--- config.mk ---
export PLATFORM = ihp-sg13g2
export DESIGN_NAME = encoder4to2_sync_flat
export DESIGN_NICKNAME = d
export VERILOG_FILES = /design/src/rtl/encoder4to2_sync_pkg.sv /design/src/rtl/encoder4to2_sync_if.sv /design/src/rtl/encoder4to2_sync_prio_pick4.sv /design/src/rtl/encoder4to2_sync.sv /design/src/flat_wrapper.sv
export SDC_FILE = /design/constraint.sdc
export NUM_CORES = 1
export LEC_CHECK = 0
export BUFFER_PORTS_ARGS = -buffer_cell sg13g2_buf_2
export CAP_MARGIN = 20
export CORE_AREA = 35 35 98 101
export DETAILED_ROUTE_END_ITERATION = 16
export DIE_AREA = 0 0 133 136
export PLACE_DENSITY = 0.38
export SLEW_MARGIN = 5
export SYNTH_ARGS = -nofsm -noshare
export SYNTH_HDL_FRONTEND = slang
export SYNTH_SLANG_ARGS = --single-unit
--- constraint.sdc ---
create_clock -name clk -period 1 [get_ports clk]
set_input_delay 0.15 -clock clk [delete_from_list [all_inputs] [get_ports clk]]
set_output_delay 0.15 -clock clk [all_outputs]
set_load 0.005 [all_outputs]
--- src/rtl/encoder4to2_sync_pkg.sv ---
// Shared types and helpers for the registered 4-to-2 priority encoder.
package enc_pkg;

    localparam int unsigned N_REQ = 4;
    localparam int unsigned W_IDX = 2;

    typedef logic [N_REQ-1:0] req_t;
    typedef logic [W_IDX-1:0] idx_t;

    // One-hot request vector that corresponds to a granted index.
    function automatic req_t onehot(idx_t i);
        return req_t'(1) << i;
    endfunction

endpackage

--- src/rtl/encoder4to2_sync_if.sv ---
// Request-capture and grant handshake bundle of encoder4to2_sync.
interface encoder4to2_sync_if;
    import enc_pkg::*;

    logic E;
    req_t req;
    logic out_ready;
    idx_t idx;
    logic out_valid;
    req_t pending;

    modport master (
        output E, req, out_ready,
        input  idx, out_valid, pending
    );

    modport slave (
        input  E, req, out_ready,
        output idx, out_valid, pending
    );

endinterface

--- src/rtl/encoder4to2_sync_prio_pick4.sv ---
// Combinational picker: first set bit of pending, searching downward cyclically from start.
module prio_pick4
    import enc_pkg::*;
(
    input  req_t pending,
    input  idx_t start,
    output idx_t sel,
    output logic any
);

    idx_t cand;

    // Walk from the lowest priority up so the highest priority match is written last.
    always_comb begin
        sel  = '0;
        any  = 1'b0;
        cand = '0;
        for (int k = 3; k >= 0; k--) begin
            cand = start - idx_t'(k);
            if (pending[cand]) begin
                sel = cand;
                any = 1'b1;
            end
        end
    end

endmodule

--- src/rtl/encoder4to2_sync.sv ---
// Registered 4-to-2 priority encoder with request capture and valid/ready output.
// Optional ENC_ROUND_ROBIN_EN rotates the search start past the last grant.
module encoder4to2_sync
    import enc_pkg::*;
(
    input  logic                clk,
    input  logic                rst,
    encoder4to2_sync_if.slave   bus
);

    req_t pending_q;
    idx_t idx_q;
    logic valid_q;

    idx_t start_c;
    idx_t sel_c;
    logic any_c;
    logic load_c;
    req_t grant_c;

`ifdef ENC_ROUND_ROBIN_EN
    idx_t last_q;

    always_ff @(posedge clk or posedge rst) begin
        if (rst) begin
            last_q <= '0;
        end else if (load_c && any_c) begin
            last_q <= sel_c;
        end
    end

    assign start_c = last_q - idx_t'(1);
`else
    assign start_c = idx_t'(3);
`endif

    prio_pick4 u_pick (
        .pending (pending_q),
        .start   (start_c),
        .sel     (sel_c),
        .any     (any_c)
    );

    assign load_c  = !valid_q || bus.out_ready;
    assign grant_c = (load_c && any_c) ? onehot(sel_c) : '0;

    // Grant clears its bit; a same-cycle request on that bit re-sets it.
    always_ff @(posedge clk or posedge rst) begin
        if (rst) begin
            pending_q <= '0;
            idx_q     <= '0;
            valid_q   <= 1'b0;
        end else begin
            pending_q <= (pending_q & ~grant_c) | (bus.req & {N_REQ{bus.E}});
            if (load_c) begin
                valid_q <= any_c;
                if (any_c) begin
                    idx_q <= sel_c;
                end
            end
        end
    end

    assign bus.pending   = pending_q;
    assign bus.idx       = idx_q;
    assign bus.out_valid = valid_q;

endmodule

--- src/flat_wrapper.sv ---
// flat-port wrapper written by rule: the top's interface ports become plain ports
module encoder4to2_sync_flat import enc_pkg::*;
  (clk, rst, bus_E, bus_req, bus_out_ready, bus_idx, bus_out_valid, bus_pending);
  encoder4to2_sync_if bus_i ();
  input  logic clk;
  input  logic rst;
  input wire logic [$bits(bus_i.E)-1:0] bus_E;
  input wire logic [$bits(bus_i.req)-1:0] bus_req;
  input wire logic [$bits(bus_i.out_ready)-1:0] bus_out_ready;
  output wire logic [$bits(bus_i.idx)-1:0] bus_idx;
  output wire logic [$bits(bus_i.out_valid)-1:0] bus_out_valid;
  output wire logic [$bits(bus_i.pending)-1:0] bus_pending;
  assign bus_i.E = bus_E;
  assign bus_i.req = bus_req;
  assign bus_i.out_ready = bus_out_ready;
  assign bus_idx = bus_i.idx;
  assign bus_out_valid = bus_i.out_valid;
  assign bus_pending = bus_i.pending;
  encoder4to2_sync u_core (.clk(clk), .rst(rst), .bus(bus_i));
endmodule
# After elaboration in Yosys (flattened, before gate mapping)
# Index checks and enable logic that the tools add are counted.
classes:
  bitwise: 4
  reduce_logical: 4
  n_mux: 8
  shifts: 1
ops:
  columns: ["op", "count"]
  rows:
  - ["4-bit AND", 2]
  - ["1-bit 2-to-1 mux", 5]
  - ["2-bit 2-to-1 mux", 2]
  - ["4-bit 2-to-1 mux", 1]
  - ["4-bit inverter", 1]
  - ["4-bit OR", 1]
  - ["1-bit by 2-bit << shifter with 4-bit output (first input constant)", 1]
  - ["2-bit AND reduction", 1]
  - ["1-bit logical AND", 1]
  - ["1-bit logical NOT", 1]
  - ["1-bit logical OR", 1]
word_totals:
  out_inout_bits: 7
  elab_cells: 20
  input_bits: 8
  register_bits: 7

# Logic depth before layout (Yosys ltp)
# Gate-level depths: netlist (run 1).
depth:
  depth_word: 9
  depth_mapped: 3
  depth_no_buf: 3

# Modules after synthesis
# From an unflattened synthesis (run 1), not the netlist that was laid out.
unflattened:
  cells_unflattened: 44
  hier_area_um2: 700.2
modules_own_cells:
  columns: ["module", "n_inst", "seq_area_each_um2", "area_per_inst_um2", "cells_each"]
  rows:
  - ["encoder4to2_sync", 1, 342.9, 564.2, 30]
  - ["prio_pick4", 1, 0.0, 136.0, 14]

# Worst setup path after synthesis (run 1)
# No wires, ideal clock.
synth_timing:
  path_kind: "reg2reg"
  from: "register u_core.valid_q, in the netlist u_core.bus.out_valid"
  to: "register u_core.pending_q[0], in the netlist u_core.bus.pending[0]"
  setup_slack_ns: 0.411
  period_less_slack_ns: 0.589
  setup_ns: 0.127
  t_arrival_ns: 0.462
  n_path_buf: 0
  stages_incl_launch_ff: 4
  required_ns: 0.873
  cell_sequence: "dfrbpq_1 -> nor2b_2 -> nor2b_2 -> o21ai_1"
synth_via:
  elab_chain_cells: 7
synth_lines:
  columns: ["item", "line", "text"]
  rows:
  - ["start, declared", "encoder4to2_sync.sv:13", "logic valid_q;"]
  - ["start signal, assigned", "encoder4to2_sync.sv:56", "valid_q <= any_c;"]
  - ["1-bit logical NOT", "encoder4to2_sync.sv:44", "assign load_c = !valid_q || bus.out_ready;"]
  - ["1-bit logical OR", "encoder4to2_sync.sv:44", null]
  - ["1-bit logical AND", "encoder4to2_sync.sv:45", "assign grant_c = (load_c && any_c) ? onehot(sel_c) : '0;"]
  - ["4-bit 2-to-1 mux", "encoder4to2_sync.sv:45", null]
  - ["4-bit inverter", "encoder4to2_sync.sv:54", "pending_q <= (pending_q & ~grant_c) | (bus.req & {N_REQ{bus.E}});"]
  - ["4-bit AND", "encoder4to2_sync.sv:54", null]
  - ["4-bit OR", "encoder4to2_sync.sv:54", null]
  - ["end signal, assigned", "encoder4to2_sync.sv:54", null]
  - ["end, declared", "encoder4to2_sync.sv:11", "req_t pending_q;"]
# No other way between the ends.
# A chain may end at the register's enable or synchronous reset.

# Worst setup path in the final report (run 1)
layout_timing:
  from: "register u_core.valid_q, in the netlist u_core.bus.out_valid"
  to: "register u_core.idx_q[0], in the netlist u_core.bus.idx[0]"
layout_via:
  elab_chain_cells: 3
layout_lines:
  columns: ["item", "line", "text"]
  rows:
  - ["1-bit logical NOT", "encoder4to2_sync.sv:44", null]
  - ["1-bit logical OR", "encoder4to2_sync.sv:44", null]
  - ["2-bit AND reduction (no line)", null, null]
  - ["end signal, assigned", "encoder4to2_sync.sv:58", "idx_q <= sel_c;"]
  - ["end, declared", "encoder4to2_sync.sv:12", "idx_t idx_q;"]
# No other way between the ends.

==> results of run 1 <==
## Yosys cell counts
| cell type | n | area (sq um) |
|---|---|---|
| nor2b_2 | 2 | 25.40 |
| nand2_1 | 4 | 29.03 |
| a22oi_1 | 2 | 21.70 |
| a21oi_1 | 1 | 9.072 |
| o21ai_1 | 7 | 63.50 |
| dfrbpq_1 | 7 | 342.9 |
| inv_1 | 5 | 27.22 |
| nor2_1 | 3 | 21.77 |
## stage by stage
step                      cells  utilization (%)  area [sq um]  hold slack [ps]  total power [mW]
after global routing         49            18.42         700.4            163.4            0.6371
after global placement       45            17.56         667.7            286.1            0.4932
after floorplan              31                -         540.7            243.5            0.4454
after CTS                    49            18.42         700.4            155.8            0.6184
final                        49            18.42         700.4            164.8            0.6090
after detailed placement     45            17.56         667.7            285.2            0.4923
## where the power goes
part	switching [mW]	internal [mW]
registers	0.0174	0.397
clock network	0.0629	0.0622
logic	0.0330	0.0363
total	0.113	0.495
## metal layers
| layer | GRT usage [%] | share of wire, % | vias up |
|---|---|---|---|
| Metal2 | 1.521 | 32 | 112 |
| Metal1 | - | - | 143 |
| Metal3 | 2.990 | 68 | 0 |
| Metal4 | 0 | 0 | 0 |
| Metal5 | 0 | 0 | - |
## worst min-delay path, cell delays in order
cell and delay, ps:
buf_2 60, nand2_1 40, o21ai_1 40
## layout by cell type (no fill, tap or decap)
master | synthesis | routed
a21oi_1 | 1 | 1
a22oi_1 | 2 | 2
buf_2 | 0 | 17
dfrbpq_1 | 7 | 7
inv_1 | 5 | 6
nand2_1 | 4 | 4
nor2_1 | 3 | 3
nor2b_2 | 2 | 2
o21ai_1 | 7 | 7
## sequential cells by signal, indices dropped and copies added, names as in the netlist
signal	cells
u_core.bus.pending	4
u_core.bus.out_valid	1
u_core.bus.idx	2
## worst paths after layout
path | from | cells after the start | end
max | u_core.bus.out_valid$_DFFE_PP0P_ | 3 | u_core.bus.idx[0]$_DFFE_PP0P_
max in group asynchronous | rst | 2 | u_core.bus.out_valid$_DFFE_PP0P_
min in group asynchronous | rst | 2 | u_core.bus.pending[3]$_DFF_PP0_
min reg2reg | u_core.bus.idx[0]$_DFFE_PP0P_ | 2 | u_core.bus.idx[0]$_DFFE_PP0P_
max reg2reg | u_core.bus.out_valid$_DFFE_PP0P_ | 3 | u_core.bus.idx[0]$_DFFE_PP0P_
min | bus_req[1] | 3 | u_core.bus.pending[1]$_DFF_PP0_
## final cells by class
| class | instances | area (sq um) | area share [%] |
|---|---|---|---|
| Clock inverter | 1 | 5.443 | 0.7772 |
| Multi-Input combinational cell | 19 | 170.6 | 24.35 |
| Clock buffer | 3 | 27.22 | 3.886 |
| Timing Repair Buffer | 14 | 127.0 | 18.13 |
| Sequential cell | 7 | 342.9 | 48.96 |
| Inverter | 5 | 27.22 | 3.886 |
## cell families after synthesis
kind of cell,Yosys count,synth area share (%)
compound gates,10,17.44
simple gates,9,14.10
flops,7,63.43
buf+inv,5,5.034
==> results.ini, run 1 <==
[detailed_routing]
routed-wl-metal3_um=978
dr.pass1.iters=2
metal2_length_um=456
drc=0
drt_wl_total_um=1434
viasPerCell=5.204
wire_per_inst_um=29.27
drtIter0Drc=1
postRouteAntennaNets=0
wl_metal4_um=0
dr_total_vias=255

[worst_setup_path]
cp-end-kind=flop
cp.arrival_ps=670
cp_cell_sequence=nor2b_2, o21ai_1, o21ai_1
cp_slowest_stage_delay_ps=190
crit_family=simple AND/OR/NAND/NOR gates
cp_num_buf_inv=0
crit_type=reg -> reg
crit_top_cell=o21ai_1
critical_path.max_fanout=7
cp_slowest_cell=nor2b_2
regToRegSetupSlack_ps=350
critPathRequiredTime_ps=1020
start_kind=flop

[global_route]
grt_max_degree=8
grt_pass1_wl_um=1972
antenna_found_initial=0
track_usage_pct=1.179
grt_overflow_total=0
grt_pass1_vias=285

[cts]
cts_resized=0
cts.htree.levels=1
cts-root-buf=buf_2
cts_setup_buffers=0
cts_tree=built
clk_pin_slew_worst_paths_ps=50
clock_path_buffers=2
cts_hold_buffers=0
cts.sinks=7
clk_latency_ps=150
cts_buffers=3

[synth]
synth.net_count=39
synthCells=31
synth_seq_cells=7
ys_seq_area_share_pct=63.43
ys_warn_count=1
synth_cell_type_count=8
netlist_area_sq_um=540.7
avgSynthCellArea_sq_um=17.44

[sta]
setup_viol=0
drv_slew=0
period_share_pct=65.02
relSlewSlack_pct=92.46
rsz0062_at_grt=false
fin_ws_ps=349.8
fin_tns_setup_ps=0
finalHoldViolations=0
fanout_violations=0
worst_pin_slew_ps=189.0
finClkSkew_ps=9.172
min_period_ps=650.2
fmax_mhz=1538

[floorplan]
dieArea_sq_mm=0.01809
die_w_um=133
io-pin-count=15
die_h_um=136
tapCellCount=0
start_util_pct=14.22
num_rows=16
core_sq_mm=0.003803

[final_layout]
area.growth.synth_to_final_pct=29.53
drive_gt1_share_pct=38.78
num-fill-cells=280
antenna_cells=0
nNetsFinal=58

[power]
p_per_area_mw_per_mm2=869.6
p_leak_nw=196.0
ir_worst_vdd_v=0.002818

[flow_run]
timing.max_cap.violations=0

[placed_design]
portBuffers=14
gp_congestion=0.4921
post-place-ws_ps=340.8

[min_path]
holdCritPathClass=in -> reg

[run_status]
status=complete, no violations

Power figures use the tool's default switching activity.
==> run 2, diff against run 1 <==
- ABC_AREA: unset -> 1
- PLACE_DENSITY: 0.38 -> 0.4
- clock period: 1 -> 0.8 ns (I/O delays scaled with it)
==> results.ini, run 2 <==
[worst_setup_path]
crit_family=simple AND/OR/NAND/NOR gates
crit_type=reg -> reg
cp-end-kind=flop
critPathRequiredTime_ps=830
cp_cell_sequence=nor2_2, nand2_2, nand2_2, nand2_1, nand2_1
cp_num_buf_inv=0
start_kind=flop
cp_slowest_stage_delay_ps=210
cp.arrival_ps=670
cp_slowest_cell=dfrbpq_1
critical_path.max_fanout=4

[power]
clkPwrFrac_pct=19.4
p_per_area_mw_per_mm2=1037
p_leak_nw=189.6
power.internal_uw=641.7
p_seq_share_pct=66.5
switching_share_pct=19.15
ir_worst_vdd_v=0.006488
combPwrFrac_pct=14.1
p_sw_uw=152.0

[detailed_routing]
dr.pass1.iters=1
drc=0
viasPerCell=4.842
drt_wl_total_um=1419
dr_total_vias=276
wire_per_inst_um=24.89
drtIter0Drc=0
postRouteAntennaNets=0

[sta]
worst_pin_slew_ps=191.5
drv_slew=0
min_period_ps=635.4
finClkSkew_ps=1.008
setup_viol=0
relSlewSlack_pct=92.36
finalHoldViolations=0
fmax_mhz=1574
fanout_violations=0
fin_tns_setup_ps=0
period_share_pct=79.43
rsz0062_at_grt=false
fin_ws_ps=164.6

[placed_design]
dp_hpwl_um=1239
portBuffers=14
dp.cells=53
gp_congestion=0.4764
post-place-ws_ps=175.2

[synth]
synth_flop_cell=dfrbpq_1
yosys.area.top_type_share_pct=56.59
netlist_area_sq_um=606.0
synth.net_count=47
synth_common_cells=nand2_1, dfrbpq_1, inv_1, nand2_2, o21ai_1
yosysMostFrequentCell=nand2_1
synth_seq_cells=7
ys_warn_count=1
avgSynthCellArea_sq_um=15.54
synth_cell_type_count=11
ys_seq_area_share_pct=56.59
yosys.area.top_type=dfrbpq_1
yosys-top-cells-area=dfrbpq_1, nand2_1, nand2_2
synthCells=39

[final_layout]
nNetsFinal=66
final_cells=57
regArea_sq_um=342.9
antenna_cells=0
num-fill-cells=292
area.growth.synth_to_final_pct=26.35
final_common_cell=buf_2
layout_common_cells=buf_2, nand2_1, dfrbpq_1
largest_reg_flops=4
multiInputGateArea_sq_um=223.2
drive_gt1_share_pct=43.86

[global_route]
track_usage_pct=1.168
grt_overflow_total=0
gr-usage-metal3_pct=2.599
antenna_found_initial=0
use_metal4_pct=0
grt_pass1_vias=326
grt-busiest-layer=Metal3
grt_pass1_wl_um=2073
grt_max_degree=8
use_metal2_pct=1.978

[cts]
cts-root-buf=buf_2
cts_tree=built
clk_pin_slew_worst_paths_ps=40
cts_setup_buffers=0
clk_latency_ps=150
clock_path_buffers=2
cts.htree.levels=1
cts_buffers=3
cts_hold_buffers=0
cts.sinks=7
cts_resized=0

[min_path]
holdCritPathClass=in -> reg

[floorplan]
die_w_um=133
num_rows=16
io-pin-count=15
tapCellCount=0
dieArea_sq_mm=0.01809
start_util_pct=15.94
core_sq_mm=0.003803
die_h_um=136

[run_status]
status=complete, no violations

[flow_run]
timing.max_cap.violations=0

==> run 2: power groups by stage <==
stage | sequential (mW) | clock, mW | combinational, mW
2_1_floorplan | 0.533 | 0 | 0.0542
3_3_place_gp | 0.534 | 0 | 0.120
3_5_place_dp | 0.534 | 0 | 0.119
4_1_cts | 0.528 | 0.163 | 0.120
5_1_grt | 0.532 | 0.179 | 0.131
6_report | 0.528 | 0.154 | 0.112
==> run 2: path summary, 6_finish.rpt <==
check | start | endpoint | slack [ps] | cells after the start
min | bus_req[2] | u_core.bus.pending[2]$_DFF_PP0_ | 130 | 3
max reg2reg | u_core.bus.pending[3]$_DFF_PP0_ | u_core.bus.idx[0]$_DFFE_PP0P_ | 160 | 5
max | u_core.bus.pending[3]$_DFF_PP0_ | u_core.bus.idx[0]$_DFFE_PP0P_ | 160 | 5
max in group asynchronous | rst | u_core.bus.out_valid$_DFFE_PP0P_ | 450 | 2
min reg2reg | u_core.bus.idx[1]$_DFFE_PP0P_ | u_core.bus.idx[1]$_DFFE_PP0P_ | 290 | 2
min in group asynchronous | rst | u_core.bus.pending[0]$_DFF_PP0_ | 330 | 2
==> run 2: cell type report <==
cell class,count,area share [%]
clock buffers,3,3.555
clock inverters,1,0.7109
inverters,6,5.213
multi-input cells,26,29.15
repair buffers,14,16.59
flip-flops and latches,7,44.79
==> run 2: through the flow <==
step	area, sq um	util (%)	hold slack, ps	total power, mW
finish	765.7	20.13	133.1	0.7939
global route	765.7	20.13	128.6	0.8419
CTS	765.7	20.13	125.8	0.8114
detailed placement	733.0	19.27	278.7	0.6528
global placement	733.0	19.27	273.9	0.6533
floorplan	606.0	-	215.6	0.5869
==> run 2: worst reg2reg max path, stage delays in order (launching register included) <==
cell and delay (ps):
dfrbpq_1 210, nor2_2 110, nand2_2 70, nand2_2 40, nand2_1 50, nand2_1 30
==> run 2: logic make-up after synthesis <==
logic type	synth area share (%)
AOI/OAI and AO/OA	4.491
buffers and inverters	6.587
DFF	56.59
and+or+nand+nor	32.34
==> run 2: layer usage <==
| layer | vias to the layer above | routed length, um |
|---|---|---|
| Metal1 | 160 | - |
| Metal2 | 116 | 579 |
| Metal5 | - | 0 |
| Metal3 | 0 | 840 |
| Metal4 | 0 | 0 |
